**src/rtl/lsu_mem_ctrl_if.sv**
```systemverilog
// Bundle of the pipeline-side request/response signals and the data-memory
// port of the load/store memory controller.
//   slave  : the controller itself
//   master : the pipeline plus data memory (or a testbench standing in for both)
interface lsu_mem_ctrl_if;
  logic        req_valid;
  logic        req_ready;
  logic [4:0]  mem_op;
  logic [31:0] addr;
  logic [31:0] wdata;
  logic        stall;

  logic        dm_req;
  logic        dm_we;
  logic [31:0] dm_addr;
  logic [3:0]  dm_wstrb;
  logic [31:0] dm_wdata;
  logic        dm_ack;
  logic [31:0] dm_rdata;
  logic        dm_err;

  logic        resp_valid;
  logic [31:0] dataout;
  logic [31:0] resp_addr;
  logic [4:0]  resp_mem_op;
  logic        resp_err;
  logic        resp_misalign;

  modport slave (
    input  req_valid, mem_op, addr, wdata, dm_ack, dm_rdata, dm_err,
    output req_ready, stall, dm_req, dm_we, dm_addr, dm_wstrb, dm_wdata,
           resp_valid, dataout, resp_addr, resp_mem_op, resp_err, resp_misalign
  );

  modport master (
    output req_valid, mem_op, addr, wdata, dm_ack, dm_rdata, dm_err,
    input  req_ready, stall, dm_req, dm_we, dm_addr, dm_wstrb, dm_wdata,
           resp_valid, dataout, resp_addr, resp_mem_op, resp_err, resp_misalign
  );
endinterface

```
**src/rtl/lsu_mem_ctrl.sv**
```systemverilog
// MEM-stage load/store controller: takes one access per handshake, issues a
// word-aligned request to data memory, waits for the ack (or times out) and
// returns the raw read word with the original addr/mem_op for the downstream
// load aligner. Stores get byte strobes and lane-shifted write data here.
//
// mem_op: [1:0] size (0 byte, 1 half, 2 word), [2] signed, [3] load, [4] store.
// A size code of 3 is handled like a word.
//
// Optional feature macro: LSU_MISALIGN_CHECK_EN
//   defined     -> accesses crossing a word boundary are rejected without a
//                  memory request and answered with resp_misalign=1.
//   not defined -> such accesses go out word-aligned, strobes past lane 3
//                  are dropped, resp_misalign stays 0.
//
// state   | meaning
// --------+-----------------------------------------------------------
// ST_IDLE | ready for a request, no memory access outstanding
// ST_WAIT | dm_req held high, waiting for dm_ack or the timeout
// ST_RESP | resp_valid pulse, response registers hold the result
module lsu_mem_ctrl #(
  parameter int TIMEOUT_CYCLES = 64,
  parameter int CNT_W          = 7
) (
  input logic           clk,
  input logic           rst_n,
  lsu_mem_ctrl_if.slave bus
);

  localparam logic [1:0] MEM_BYTE = 2'd0;
  localparam logic [1:0] MEM_HALF = 2'd1;

  typedef enum logic [1:0] {
    ST_IDLE = 2'd0,
    ST_WAIT = 2'd1,
    ST_RESP = 2'd2
  } state_t;

  state_t state, state_nxt;

  logic [CNT_W-1:0] cnt;
  logic [31:0]      addr_q;
  logic [4:0]       op_q;

  logic             dm_req_q;
  logic             dm_we_q;
  logic [31:0]      dm_addr_q;
  logic [3:0]       dm_wstrb_q;
  logic [31:0]      dm_wdata_q;

  logic [31:0]      dataout_q;
  logic [31:0]      resp_addr_q;
  logic [4:0]       resp_op_q;
  logic             resp_err_q;

  logic [1:0]       sh;
  logic             req_is_store;
  logic             req_is_mem;
  logic             req_misalign;
  logic [3:0]       st_wstrb;
  logic [31:0]      st_wdata;
  logic             req_ready;
  logic             resp_valid;
  logic             accept;
  logic             timeout_hit;

  assign sh           = bus.addr[1:0];
  assign req_is_store = bus.mem_op[4];
  assign req_is_mem   = bus.mem_op[4] | bus.mem_op[3];

`ifdef LSU_MISALIGN_CHECK_EN
  // Reject any half or word that would spill over the word boundary.
  assign req_misalign = ((bus.mem_op[1:0] == MEM_HALF) && (sh == 2'b11)) ||
                        (bus.mem_op[1] && (sh != 2'b00));
`else
  assign req_misalign = 1'b0;
`endif

  // Store lane placement: strobes shifted to the byte offset, data replicated
  // so that the addressed lanes always carry the right bytes.
  always_comb begin
    st_wstrb = 4'b0000;
    st_wdata = 32'h0;
    if (req_is_store) begin
      case (bus.mem_op[1:0])
        MEM_BYTE: begin
          st_wstrb = 4'b0001 << sh;
          st_wdata = {4{bus.wdata[7:0]}};
        end
        MEM_HALF: begin
          st_wstrb = 4'b0011 << sh;
          st_wdata = sh[0] ? {bus.wdata[7:0], bus.wdata[15:0], 8'h00}
                           : {2{bus.wdata[15:0]}};
        end
        default: begin
          st_wstrb = 4'b1111;
          st_wdata = bus.wdata;
        end
      endcase
    end
  end

  // State register.
  always_ff @(posedge clk) begin
    if (!rst_n) state <= ST_IDLE;
    else        state <= state_nxt;
  end

  // Next-state logic plus the handshake strobes derived from the state.
  always_comb begin
    state_nxt   = state;
    req_ready   = 1'b0;
    resp_valid  = 1'b0;
    accept      = 1'b0;
    timeout_hit = 1'b0;
    case (state)
      ST_IDLE: begin
        req_ready = 1'b1;
        if (bus.req_valid && req_is_mem) begin
          accept    = 1'b1;
          state_nxt = req_misalign ? ST_RESP : ST_WAIT;
        end
      end
      ST_WAIT: begin
        timeout_hit = (cnt == CNT_W'(TIMEOUT_CYCLES - 1));
        if (bus.dm_ack || timeout_hit) state_nxt = ST_RESP;
      end
      ST_RESP: begin
        resp_valid = 1'b1;
        state_nxt  = ST_IDLE;
      end
      default: state_nxt = ST_IDLE;
    endcase
  end

  // Timeout counter: counts WAIT cycles, cleared everywhere else.
  always_ff @(posedge clk) begin
    if (!rst_n)                cnt <= '0;
    else if (state == ST_WAIT) cnt <= cnt + CNT_W'(1);
    else                       cnt <= '0;
  end

  // Capture the request and drive the memory port; outputs stay frozen in WAIT.
  always_ff @(posedge clk) begin
    if (!rst_n) begin
      addr_q     <= 32'h0;
      op_q       <= 5'h0;
      dm_req_q   <= 1'b0;
      dm_we_q    <= 1'b0;
      dm_addr_q  <= 32'h0;
      dm_wstrb_q <= 4'h0;
      dm_wdata_q <= 32'h0;
    end else if (accept) begin
      addr_q <= bus.addr;
      op_q   <= bus.mem_op;
      if (!req_misalign) begin
        dm_req_q   <= 1'b1;
        dm_we_q    <= req_is_store;
        dm_addr_q  <= {bus.addr[31:2], 2'b00};
        dm_wstrb_q <= st_wstrb;
        dm_wdata_q <= st_wdata;
      end
    end else if ((state == ST_WAIT) && (state_nxt == ST_RESP)) begin
      dm_req_q <= 1'b0;
    end
  end

  // Response registers; an ack beats a timeout landing in the same cycle.
  always_ff @(posedge clk) begin
    if (!rst_n) begin
      dataout_q   <= 32'h0;
      resp_addr_q <= 32'h0;
      resp_op_q   <= 5'h0;
      resp_err_q  <= 1'b0;
    end else if ((state == ST_WAIT) && bus.dm_ack) begin
      dataout_q   <= (op_q[3] && !op_q[4] && !bus.dm_err) ? bus.dm_rdata : 32'h0;
      resp_addr_q <= addr_q;
      resp_op_q   <= op_q;
      resp_err_q  <= bus.dm_err;
    end else if (timeout_hit) begin
      dataout_q   <= 32'h0;
      resp_addr_q <= addr_q;
      resp_op_q   <= op_q;
      resp_err_q  <= 1'b1;
    end else if (accept && req_misalign) begin
      dataout_q   <= 32'h0;
      resp_addr_q <= bus.addr;
      resp_op_q   <= bus.mem_op;
      resp_err_q  <= 1'b0;
    end
  end

`ifdef LSU_MISALIGN_CHECK_EN
  logic resp_mis_q;

  // Every accepted request decides the flag for the response it produces.
  always_ff @(posedge clk) begin
    if (!rst_n)      resp_mis_q <= 1'b0;
    else if (accept) resp_mis_q <= req_misalign;
  end

  assign bus.resp_misalign = resp_mis_q;
`else
  assign bus.resp_misalign = 1'b0;
`endif

  assign bus.req_ready   = req_ready;
  assign bus.resp_valid  = resp_valid;
  assign bus.stall       = (bus.req_valid & ~req_ready) |
                           ((state != ST_IDLE) & ~resp_valid);
  assign bus.dm_req      = dm_req_q;
  assign bus.dm_we       = dm_we_q;
  assign bus.dm_addr     = dm_addr_q;
  assign bus.dm_wstrb    = dm_wstrb_q;
  assign bus.dm_wdata    = dm_wdata_q;
  assign bus.dataout     = dataout_q;
  assign bus.resp_addr   = resp_addr_q;
  assign bus.resp_mem_op = resp_op_q;
  assign bus.resp_err    = resp_err_q;

endmodule

```
**src/flat_wrapper.sv**
```systemverilog
// flat-port wrapper written by rule: the top's interface ports become plain ports
module lsu_mem_ctrl_flat 
#(
  parameter int TIMEOUT_CYCLES = 64,
  parameter int CNT_W          = 7
)
  (clk, rst_n, bus_req_valid, bus_mem_op, bus_addr, bus_wdata, bus_dm_ack, bus_dm_rdata, bus_dm_err, bus_req_ready, bus_stall, bus_dm_req, bus_dm_we, bus_dm_addr, bus_dm_wstrb, bus_dm_wdata, bus_resp_valid, bus_dataout, bus_resp_addr, bus_resp_mem_op, bus_resp_err, bus_resp_misalign);
  lsu_mem_ctrl_if bus_i ();
  input logic clk;
  input logic rst_n;
  input wire logic [$bits(bus_i.req_valid)-1:0] bus_req_valid;
  input wire logic [$bits(bus_i.mem_op)-1:0] bus_mem_op;
  input wire logic [$bits(bus_i.addr)-1:0] bus_addr;
  input wire logic [$bits(bus_i.wdata)-1:0] bus_wdata;
  input wire logic [$bits(bus_i.dm_ack)-1:0] bus_dm_ack;
  input wire logic [$bits(bus_i.dm_rdata)-1:0] bus_dm_rdata;
  input wire logic [$bits(bus_i.dm_err)-1:0] bus_dm_err;
  output wire logic [$bits(bus_i.req_ready)-1:0] bus_req_ready;
  output wire logic [$bits(bus_i.stall)-1:0] bus_stall;
  output wire logic [$bits(bus_i.dm_req)-1:0] bus_dm_req;
  output wire logic [$bits(bus_i.dm_we)-1:0] bus_dm_we;
  output wire logic [$bits(bus_i.dm_addr)-1:0] bus_dm_addr;
  output wire logic [$bits(bus_i.dm_wstrb)-1:0] bus_dm_wstrb;
  output wire logic [$bits(bus_i.dm_wdata)-1:0] bus_dm_wdata;
  output wire logic [$bits(bus_i.resp_valid)-1:0] bus_resp_valid;
  output wire logic [$bits(bus_i.dataout)-1:0] bus_dataout;
  output wire logic [$bits(bus_i.resp_addr)-1:0] bus_resp_addr;
  output wire logic [$bits(bus_i.resp_mem_op)-1:0] bus_resp_mem_op;
  output wire logic [$bits(bus_i.resp_err)-1:0] bus_resp_err;
  output wire logic [$bits(bus_i.resp_misalign)-1:0] bus_resp_misalign;
  assign bus_i.req_valid = bus_req_valid;
  assign bus_i.mem_op = bus_mem_op;
  assign bus_i.addr = bus_addr;
  assign bus_i.wdata = bus_wdata;
  assign bus_i.dm_ack = bus_dm_ack;
  assign bus_i.dm_rdata = bus_dm_rdata;
  assign bus_i.dm_err = bus_dm_err;
  assign bus_req_ready = bus_i.req_ready;
  assign bus_stall = bus_i.stall;
  assign bus_dm_req = bus_i.dm_req;
  assign bus_dm_we = bus_i.dm_we;
  assign bus_dm_addr = bus_i.dm_addr;
  assign bus_dm_wstrb = bus_i.dm_wstrb;
  assign bus_dm_wdata = bus_i.dm_wdata;
  assign bus_resp_valid = bus_i.resp_valid;
  assign bus_dataout = bus_i.dataout;
  assign bus_resp_addr = bus_i.resp_addr;
  assign bus_resp_mem_op = bus_i.resp_mem_op;
  assign bus_resp_err = bus_i.resp_err;
  assign bus_resp_misalign = bus_i.resp_misalign;
  lsu_mem_ctrl #(.TIMEOUT_CYCLES(TIMEOUT_CYCLES), .CNT_W(CNT_W)) u_core (.clk(clk), .rst_n(rst_n), .bus(bus_i));
endmodule
```
**config.mk**
```make
export PLATFORM = ihp-sg13g2
export DESIGN_NAME = lsu_mem_ctrl_flat
export DESIGN_NICKNAME = d
export VERILOG_FILES = /design/src/rtl/lsu_mem_ctrl_if.sv /design/src/rtl/lsu_mem_ctrl.sv /design/src/flat_wrapper.sv
export SDC_FILE = /design/constraint.sdc
export NUM_CORES = 1
export LEC_CHECK = 0
export ABC_CLOCK_PERIOD_IN_PS = 2450
export BUFFER_PORTS_ARGS = -buffer_cell sg13g2_buf_2
export CAP_MARGIN = 40
export CORE_UTILIZATION = 40
export CTS_BUF_LIST = sg13g2_buf_8
export DETAILED_ROUTE_END_ITERATION = 16
export HOLD_SLACK_MARGIN = 0.1
export PLACE_DENSITY = 0.72
export SLEW_MARGIN = 20
export SYNTH_ARGS = -nofsm -noshare
export SYNTH_HDL_FRONTEND = slang
export SYNTH_SLANG_ARGS = --single-unit
```
**constraint.sdc**
```tcl
create_clock -name clk -period 2.45 [get_ports clk]
set_input_delay 0.1225 -clock clk [delete_from_list [all_inputs] [get_ports clk]]
set_output_delay 0.1225 -clock clk [all_outputs]
set_load 0.03 [all_outputs]
```
* Word level (Yosys, flattened, before mapping) *
Index checks and enable logic that the tools add are counted.
W data, S select, Z words.

storage, ports and cells
  flip-flop bits (word level) = 184
  input bits = 106
  output and inout bits = 144
  logic and storage cells = 65

cells by class
  add/subtract/negate cells = 1
  equality and inequality tests = 5
  shift-type cells = 2
  mux-type cells = 24
  bitwise logic cells = 6
  reductions and logical operators = 14

operators with widths
  kind                   number
  $mux W32               7
  $pmux W32 S2           1
  $mux W5                2
  $mux W1                9
  $pmux W4 S2            1
  $add A7 B1 Y7 const B  1
  $eq A7 B6 Y1 const B   1
  $reduce_bool A2 Y1     3
  $logic_and A1 B1 Y1    5
  $eq A2 B1 Y1 const B   2
  $eq A2 B2 Y1 const B   2
  $logic_not A2 Y1       2
  $mux W2                2
  $mux W4                1
  $pmux W2 S2            1
  $shl A1 B2 Y4 const A  1
  $shl A2 B2 Y4 const A  1
  $and A1 B1 Y1          2
  $logic_not A1 Y1       2
  $not A1 Y1             2
  $or A1 B1 Y1           2
  $reduce_and A2 Y1      1
  $logic_or A1 B1 Y1     1

* Logic depth before layout (Yosys ltp) *
Gate-level depths: netlist of run 1.

  depth in word-level cells = 8
  gate-level depth with buffers = 8
  depth with buffers taken out = 4

* Worst setup path before layout of run 1 *
No wires, ideal clock.

  path kind = register to register
  from = reg u_core.state[0]
  to = reg u_core.addr_q[24]
  library setup time = 0.117 ns
  arrival = 1.024 ns
  setup slack = 1.309 ns
  stages on the path, launching flop included = 8
  buffers on the path = 3
  period minus slack after synthesis = 1.141 ns
  cell sequence = dfrbpq_1 nor2_2 nand3_1 buf_1 buf_4 buf_2 mux2_1 and2_1

between the ends
  word-level cells in the longest chain between the ends = 2

RTL lines
  element                   RTL line             text
  start: declaration        lsu_mem_ctrl.sv:38   state_t state, state_nxt;
  start signal: assignment  lsu_mem_ctrl.sv:105  else state <= state_nxt;
  $logic_not A2 Y1          lsu_mem_ctrl.sv:115  case (state)
  $mux W1                   lsu_mem_ctrl.sv:115
  end signal: assignment    lsu_mem_ctrl.sv:153  addr_q <= bus.addr;
  end: declaration          lsu_mem_ctrl.sv:41   logic [31:0] addr_q;

Every way passes these cells.
A chain may end at the register's enable or synchronous reset.

==> out/summary.txt, run 1 <==
CP endpoint kind: flip-flop
DRT Pass-1 Iters: 4
global route total overflow: 0
nets@finish: 1363
max-fanout violation count: 1
RSZ-0062 raised after global routing: false
layout cell share with drive strength beyond 1: 23.9%
first-pass GRT wire length: 48900 microns
dpl cells: 1123
final cycle utilization of the critical path: 62.6%
worst setup margin: 0.917 ns
violated checks: fanout limit
WS Path Type: in -> reg
Distinct cells, synth: 31
Wirelength per Cell: 25.8 microns
max-cap viol count: 0
register area share after synthesis: 56.2%
CP max stage delay: 0.35 ns
Mean Syn Cell Area: 18.0 sq um
Worst-path clk slew: 0.03 ns
total CTS buffers: 49
DRC errors left: 0
Tap Cells: 0
antenna cells: 0
height of the chip: 218 microns
Layout Utilization: 58.7%
Metal2 WL: 17600 microns
Die X: 218 microns
routed wl Metal4: 673 microns
cells resized by post-CTS repair: 0
Iteration-0 DRC Markers: 260
most frequent CP cell: buf_1
CP Data Required Time: 2.63 ns
num rows: 47
synthesized flop and latch total: 153
worst flop-to-flop path endpoint: u_core.bus.dataout[10]
Syn. warnings: 1
CTS tree: done
gr usage total: 9.03%
fmax: 0.652 GHz
via count: 6380
crit path max fanout: 8
number of global-route vias before repair: 6759
clock tree sinks: 153
Critical Path Sink: u_core.bus.dataout[10]
CP Launch Point: rst_n
Hold Slack: 0.124 ns
Final Hold Viols: 0
arrival time worst endpoint: 1.71 ns
post-synth design cell area: 13300 sq um
IO buf count: 246
gpl congestion: 0.588
Routed Antenna Nets: 0
placed wire-length estimate: 24700 microns
worst-margin pin slew: 0.465 ns
cells on worst reg2reg path: 6
Detailed Route WL: 32500 microns
Setup Slack @ Placement: 0.928 ns
Vias/cell: 5.06
Final Skew: 0.00826 ns
final std cells w/o fill: 1262
Pleak: 967 nW
startpoint types: input pin
Pins Over Slew Limit: 0
worst skew pair latency: 0.30 ns
Root Buffer: buf_8
initial antenna violation count: 0
Slowest-stage cell, CP: dlygate4sd3_1
Metal3 WL post-DR: 14300 microns
Setup TNS: 0 ns
r2r setup slk: 0.92 ns
IO Pins: 250
Final Setup Violations: 0
fin crit period: 1.53 ns
Clock Tree Buf Depth: 3
Hold Crit Class: in -> reg
status: complete, but fails checks
largest net degree at the start of global routing: 17
area delta synth->final: 42.3%
worst-path cell chain: dlygate4sd3_1 > buf_2 > nand3b_1 > nor4_2 > buf_1 > buf_1 > and2_1 > a21o_1
RR Startpoint: u_core.state[0]
pwr dens: 334 nW/um^2
Initial Util: 41.3%
Mapped Cells: 742
Peak VDD IR: 6.56 mV
H-tree Lvls: 5
die area: 47300 sq um
slew margin rel.: 81.5%
core area: 32300 sq um
-- report_power, final --
part           switching, W  total [W]  internal, W
clock network      0.000764    0.00223      0.00147
registers         0.0000377    0.00353      0.00349
logic              0.000312   0.000580     0.000268
-- worst max-delay path, delay by kind of cell --
family | cells | cell delay (ns)
AOI/OAI and AO/OA | 1 | 0.07
and+or+nand+nor | 3 | 0.64
buffers and inverters | 4 | 0.88
-- metrics by stage --
step                total power [W]  cell area (sq um)
floorplan                   0.00386              14500
global placement            0.00404              16400
detailed placement          0.00404              16400
CTS                         0.00638              19000
global route                0.00655              19000
finish                      0.00634              19000
-- worst min-delay path by stage --
stage                         endpoint               startpoint  depth (start not counted)
2_1_floorplan           u_core.op_q[3]            bus_mem_op[3]                          2
3_3_place_gp   u_core.bus.dm_wdata[11]  u_core.bus.dm_wdata[11]                          2
3_5_place_dp    u_core.bus.dm_wdata[9]   u_core.bus.dm_wdata[9]                          2
4_1_cts        u_core.bus.dm_wdata[16]            bus_wdata[16]                          5
5_1_grt        u_core.bus.dm_wdata[13]            bus_wdata[13]                          4
6_report        u_core.bus.dm_wdata[9]             bus_wdata[9]                          4
-- sequential cells by signal (all words and copies together) (netlist names) --
register                count
u_core.addr_q              31
u_core.bus.dataout         32
u_core.bus.dm_addr          1
u_core.bus.dm_req           1
u_core.bus.dm_wdata        32
u_core.bus.dm_wstrb         4
u_core.bus.resp_addr       32
u_core.bus.resp_err         1
u_core.bus.resp_mem_op      5
u_core.cnt                  7
u_core.op_q                 5
u_core.state                2
-- cells in the final DEF, fill, tap and decap left out, types with 47 or more instances in the layout --
| cell type | count |
|---|---|
| a21o_1 | 70 |
| dlygate4sd3_1 | 83 |
| o21ai_1 | 47 |
| buf_8 | 49 |
| buf_2 | 249 |
| buf_1 | 71 |
| mux2_1 | 50 |
| dfrbpq_1 | 153 |
| nand3_1 | 57 |
| tiehi | 153 |
| inv_1 | 66 |
| and2_1 | 75 |
-- kinds of logic after synthesis --
group                  count (synthesis)  synth area share (%)
AND/OR/NAND/NOR                      198                  13.2
AO/OA/AOI/OAI                        181                  14.6
flip-flops                           153                  56.2
buffers and inverters                152                  8.40
multiplexers                          50                  6.80
XOR/XNOR                               6                 0.653
other                                  2                 0.109
-- layout make-up --
type | count | area [sq um]
Fill cell | 1706 | 13300
Multi-Input combinational cell | 435 | 4700
Clock buffer | 49 | 1160
Timing Repair Buffer | 403 | 4130
Clock inverter | 7 | 38.1
Sequential cell | 153 | 7500
Tie cell | 156 | 1130
Inverter | 59 | 321
-- cell usage after synthesis --
library cell | number | share of area (%)
buf_1 | 72 | 3.9
nand3_1 | 57 | 3.9
nor2_1 | 30 | 1.6
buf_4 | 5 | 0.54
nand3b_1 | 4 | 0.38
tielo | 1 | 0.054
tiehi | 1 | 0.054
and4_1 | 3 | 0.33
or2_1 | 2 | 0.14
buf_2 | 12 | 0.82
xnor2_1 | 2 | 0.22
nand4_1 | 1 | 0.082
nor2_2 | 1 | 0.082
nor4_2 | 1 | 0.16
a21oi_1 | 42 | 2.9
a21o_1 | 70 | 6.7
a221oi_1 | 2 | 0.22
buf_8 | 4 | 0.71
nor2b_1 | 4 | 0.27
a22oi_1 | 19 | 1.5
and2_1 | 75 | 5.1
dfrbpq_1 | 153 | 56
a21oi_2 | 1 | 0.11
xor2_1 | 4 | 0.44
mux2_1 | 50 | 6.8
inv_1 | 59 | 2.4
nand2b_1 | 2 | 0.14
nor3_1 | 1 | 0.068
and3_1 | 1 | 0.095
nand2_1 | 16 | 0.87
o21ai_1 | 47 | 3.2
-- metal layers --
metal   global-route usage [%]  vias up  part of all wire, %
Metal4                   0.121        0                  2.1
Metal5                       0        -                    0
Metal2                    22.7     2844                   54
Metal1                       -     3460                    -
Metal3                    14.2       76                   44
-- repair_timing --
item | in CTS | in global routing
setup buffers | 0 | 0
hold endpoints to repair | 90 | 0
hold buffers | 83 | 0
Note: power is estimated with default switching activity, not from simulation.
==> inputs of run 2 (changes only) <==
--- a/config.mk
+++ b/config.mk
@@ -5,14 +5,14 @@
 export SDC_FILE = /design/constraint.sdc
 export NUM_CORES = 1
 export LEC_CHECK = 0
-export ABC_CLOCK_PERIOD_IN_PS = 2450
+export ABC_CLOCK_PERIOD_IN_PS = 1300
 export BUFFER_PORTS_ARGS = -buffer_cell sg13g2_buf_2
 export CAP_MARGIN = 40
 export CORE_UTILIZATION = 40
 export CTS_BUF_LIST = sg13g2_buf_8
 export DETAILED_ROUTE_END_ITERATION = 16
 export HOLD_SLACK_MARGIN = 0.1
-export PLACE_DENSITY = 0.72
+export PLACE_DENSITY = 0.75
 export SLEW_MARGIN = 20
 export SYNTH_ARGS = -nofsm -noshare
 export SYNTH_HDL_FRONTEND = slang
==> constraint.sdc (replaced) <==
create_clock -name clk -period 1.3 [get_ports clk]
set_input_delay 0.065 -clock clk [delete_from_list [all_inputs] [get_ports clk]]
set_output_delay 0.065 -clock clk [all_outputs]
set_load 0.03 [all_outputs]
==> run 2 against run 1 <==
Effect of this change: the run still ends with fanout limit unresolved; die area unchanged; routed wire length increased by 4.9%; sequential cell count unchanged; clock power increased by 91%; combinational power increased by 100%; via count increased by 4.8%; non-clock buffer count increased by 32.
==> out/summary.txt, run 2 (synthesized netlist as in run 1, its figures left out) <==
Hold Crit Class: in -> reg
worst skew pair latency: 0.30 ns
Clock Tree Buf Depth: 3
routed wl Metal4: 1320 microns
core area: 32300 sq um
first-pass GRT wire length: 51100 microns
clock tree sinks: 153
Vias/cell: 5.17
die area: 47300 sq um
total CTS buffers: 49
Final Skew: 0.00938 ns
Root Buffer: buf_8
Tap Cells: 0
slew margin rel.: 81.9%
max-fanout violation count: 1
fin crit period: 1.28 ns
Peak VDD IR: 10.8 mV
num rows: 47
IO buf count: 246
WS Path Type: in -> reg
number of global-route vias before repair: 6909
violated checks: fanout limit
Final Setup Violations: 0
IO Pins: 250
CP endpoint kind: flip-flop
Setup TNS: 0 ns
Pleak: 955 nW
gr usage total: 9.44%
Tot Pwr: 0.0121 W
CTS tree: done
Final Hold Viols: 0
worst-margin pin slew: 0.455 ns
final cycle utilization of the critical path: 98.4%
area delta synth->final: 46.1%
startpoint types: input pin
global route total overflow: 0
Die X: 218 microns
Pins Over Slew Limit: 0
CP Data Required Time: 1.47 ns
Metal3 WL post-DR: 14000 microns
RSZ-0062 raised after global routing: true
initial antenna violation count: 0
final std cells w/o fill: 1294
Routed Antenna Nets: 0
nets@finish: 1395
gpl congestion: 0.573
antenna cells: 0
DRC errors left: 0
placed wire-length estimate: 25300 microns
Detailed Route WL: 34100 microns
height of the chip: 218 microns
layout cell share with drive strength beyond 1: 24.3%
Initial Util: 41.3%
commonest non-fill, non-tap cell in the layout: buf_2
pwr dens: 620 nW/um^2
DRT Pass-1 Iters: 5
status: complete, but fails checks
largest net degree at the start of global routing: 17
arrival time worst endpoint: 1.45 ns
fmax: 0.782 GHz
Cell Area, Placed: 16600 sq um
Worst-path clk slew: 0.03 ns
crit path max fanout: 8
max-cap viol count: 0
Metal2 WL: 18800 microns
commonest non-fill, non-tap cells in the layout: buf_2, dfrbpq_1, tiehi
dpl cells: 1133
H-tree Lvls: 5
Layout Utilization: 60.3%
design area: 19500 sq um
via count: 6689
Iteration-0 DRC Markers: 285
r2r setup slk: 0.09 ns
Wirelength per Cell: 26.4 microns
[run 2: per-layer routing]
layer	global-route usage [%]	part of all wire [%]	vias up
Metal1	-	-	3530
Metal2	24.5	55	2982
Metal3	14.0	41	177
Metal4	0.547	3.9	0
Metal5	0	0	-
[run 2: path summary, 6_finish.rpt]
| kind | from | endpoint | cells past startpoint |
|---|---|---|---|
| max | bus_mem_op[0] | u_core.bus.dm_wdata[17] | 8 |
| min | bus_mem_op[4] | u_core.op_q[4] | 4 |
| max reg2reg | u_core.state[1] | u_core.addr_q[29] | 6 |
| min reg2reg | u_core.bus.dm_wdata[29] | u_core.bus.dm_wdata[29] | 2 |
[run 2: critical path: stages]
cell and delay [ns]:
dlygate4sd3_1 0.36, buf_2 0.12, nand3b_1 0.15, buf_4 0.14
o21ai_1 0.08, dlygate4sd3_1 0.39, a22oi_1 0.09, o21ai_1 0.05
[run 2: layout make-up]
class | count | area, sq um
tie | 156 | 1130
multi-input combinational | 435 | 4700
fill | 1631 | 12800
clock inverter | 7 | 38.1
sequential | 153 | 7500
inverter | 59 | 321
timing repair buffer | 435 | 4640
clock buffer | 49 | 1160
[run 2: timing repair]
action                                  CTS  global route
hold buffers                            104             0
setup buffers                             0             1
endpoints found under the setup margin    0            43
endpoints found under the hold margin   102             0
resized for setup                         0             4
[run 2: metrics by stage]
stage                     hold WS, ns  setup slack, ns
after floorplan                 0.174            0.159
after global placement          0.259           0.0997
after detailed placement        0.263           0.0548
after CTS                       0.110          0.00534
after global routing            0.125         -0.00876
final                           0.127           0.0212
[run 2: power breakdown]
group          total [W]  internal (W)  switching, W
registers        0.00665       0.00658     0.0000703
logic            0.00116      0.000556      0.000607
clock network    0.00427       0.00277       0.00150
total             0.0121       0.00991       0.00218
==> inputs of run 3 (changes only) <==
--- a/config.mk
+++ b/config.mk
@@ -6,13 +6,13 @@
 export NUM_CORES = 1
 export LEC_CHECK = 0
 export ABC_CLOCK_PERIOD_IN_PS = 1300
-export BUFFER_PORTS_ARGS = -buffer_cell sg13g2_buf_2
 export CAP_MARGIN = 40
 export CORE_UTILIZATION = 40
 export CTS_BUF_LIST = sg13g2_buf_8
 export DETAILED_ROUTE_END_ITERATION = 16
+export DONT_BUFFER_PORTS = 1
 export HOLD_SLACK_MARGIN = 0.1
-export PLACE_DENSITY = 0.75
+export PLACE_DENSITY = 0.66
 export SLEW_MARGIN = 20
 export SYNTH_ARGS = -nofsm -noshare
 export SYNTH_HDL_FRONTEND = slang
==> run 3 against run 2 <==
Effect of this change: the run still ends with fanout limit unresolved; sequential cell count is the same; core utilization shrank 4.8 points; critical path type unchanged; sequential power grew 2%; highest routed layer unchanged; clock-buffer cell count is the same; first-iteration DRC count grew 19%.
==> out/summary.txt, run 3 (synthesized netlist as in run 1, its figures left out) <==
first-pass GRT wire length: 47000 microns
CP endpoint kind: flip-flop
fin crit period: 1.26 ns
Detailed Route WL: 32300 microns
CP max stage delay: 0.39 ns
Cell Area, Placed: 14400 sq um
startpoint types: input pin
H-tree Lvls: 5
final cycle utilization of the critical path: 96.7%
max-fanout violation count: 2
IO Pins: 250
Pleak: 1040 nW
worst-path cell chain: dlygate4sd3_1 > nand2_1 > dlygate4sd3_1 > o21ai_1 > dlygate4sd3_1 > a22oi_1 > o21ai_1
Worst-path clk slew: 0.03 ns
WHS Endpoint: u_core.bus.dm_wdata[15]
RR Startpoint: u_core.cnt[5]
Iteration-0 DRC Markers: 338
Worst Hold Launch: rst_n
crit path max fanout: 1
pwr dens: 665 nW/um^2
DRT Pass-1 Iters: 4
antenna cells: 0
Final Skew: 0.0215 ns
slew margin rel.: 86.0%
Root Buffer: buf_8
worst-margin pin slew: 0.351 ns
Initial Util: 41.3%
Top delay family on crit path: buffers and inverters
Final Setup Violations: 0
gpl congestion: 0.562
num rows: 47
max-cap viol count: 0
commonest non-fill, non-tap cells in the layout: tiehi, dfrbpq_1, dlygate4sd3_1
status: complete, but fails checks
initial antenna violation count: 0
Peak VDD IR: 9.27 mV
WS Path Type: in -> reg
Pins Over Slew Limit: 0
fmax: 0.795 GHz
CP Data Required Time: 1.48 ns
arrival time worst endpoint: 1.43 ns
most frequent CP cell: dlygate4sd3_1
Die X: 218 microns
IO buf count: 0
number of global-route vias before repair: 6057
largest net degree at the start of global routing: 64
clock tree sinks: 153
height of the chip: 218 microns
area delta synth->final: 34.4%
Tap Cells: 0
DRC errors left: 0
layout cell share with drive strength beyond 1: 8.53%
total CTS buffers: 49
worst skew pair latency: 0.31 ns
Vias/cell: 5.55
core area: 32300 sq um
Setup TNS: 0 ns
Routed Antenna Nets: 0
gr usage total: 8.79%
via count: 5985
Clock Tree Buf Depth: 3
cells on worst reg2reg path: 7
Final Hold Viols: 0
placed wire-length estimate: 23100 microns
worst flop-to-flop path endpoint: u_core.bus.dataout[8]
r2r setup slk: 0.08 ns
commonest non-fill, non-tap cell in the layout: tiehi
Hold Crit Depth: 3
nets@finish: 1179
Hold Crit Class: in -> reg
design area: 17900 sq um
Wirelength per Cell: 29.9 microns
dpl cells: 879
Bufs and invs on worst path: 3
die area: 47300 sq um
Slowest-stage cell, CP: dlygate4sd3_1
violated checks: fanout limit
CTS tree: done
final std cells w/o fill: 1078
global route total overflow: 0
## run 3: cell types whose count changed in the layout (fill, tap and decap cells not counted), moves of 4 or more
cell           previous run  this run
buf_8                    52        58
buf_4                     3         7
dlygate4sd3_1           104       132
buf_2                   257        21
buf_1                    68        48
## run 3: worst max-delay path by stage
stage	slack, ns	cells past startpoint	startpoint	endpoint
3_3_place_gp	0.01	5	u_core.cnt[2]	u_core.bus.dataout[1]
4_1_cts	0.01	5	u_core.state[1]	u_core.bus.dm_wstrb[1]
5_1_grt	-0.006	7	u_core.cnt[5]	u_core.bus.dataout[8]
6_report	0.04	7	bus_wdata[21]	u_core.bus.dm_wdata[21]
2_1_floorplan	0.16	7	u_core.state[0]	u_core.addr_q[24]
3_5_place_dp	-0.14	6	u_core.cnt[4]	u_core.bus.dataout[15]
## run 3: stage by stage
stage / hold slack [ns] / utilization [%] / setup WS (ns) / power, W
6_report: 0.0910 / 55.4 / 0.0425 / 0.0119
2_1_floorplan: 0.174 / - / 0.159 / 0.00728
4_1_cts: -0.143 / 53.0 / 0.0138 / 0.0119
3_5_place_dp: 0.179 / 44.5 / -0.142 / 0.00743
3_3_place_gp: 0.174 / 44.5 / 0.0136 / 0.00742
5_1_grt: 0.119 / 55.4 / -0.00571 / 0.0123
## run 3: layout make-up
cell class,instances,area [sq um]
multi-input combinational,435,4710
clock inverter,7,38.1
timing repair buffer,219,3070
fill,1663,14400
clock buffer,49,1160
sequential,153,7500
inverter,59,321
tie,156,1130
## run 3: where the power goes
| part | switching, W | internal [W] |
|---|---|---|
| clock network | 0.00145 | 0.00277 |
| logic | 0.000408 | 0.000488 |
| registers | 0.000220 | 0.00658 |
## run 3: what timing repair did
item                       4_1_cts  5_1_grt
setup endpoints to repair       35       38
hold buffers                    93       44
setup buffers                    3        4
hold endpoints to repair       110       52
resized for setup                1       16
pin swaps                        1        0
## run 3: worst min-delay path, delay by kind of cell
kind | cells | cell delay (ns)
simple gates | 2 | 0.21
compound gates | 1 | 0.07
## run 3: routing by layer
layer | up-vias | wire [microns] | GRT usage, %
Metal1 | 3097 | - | -
Metal2 | 2773 | 17900 | 22.7
Metal5 | - | 0 | 0
Metal4 | 0 | 562 | 0.0835
Metal3 | 115 | 13800 | 13.4
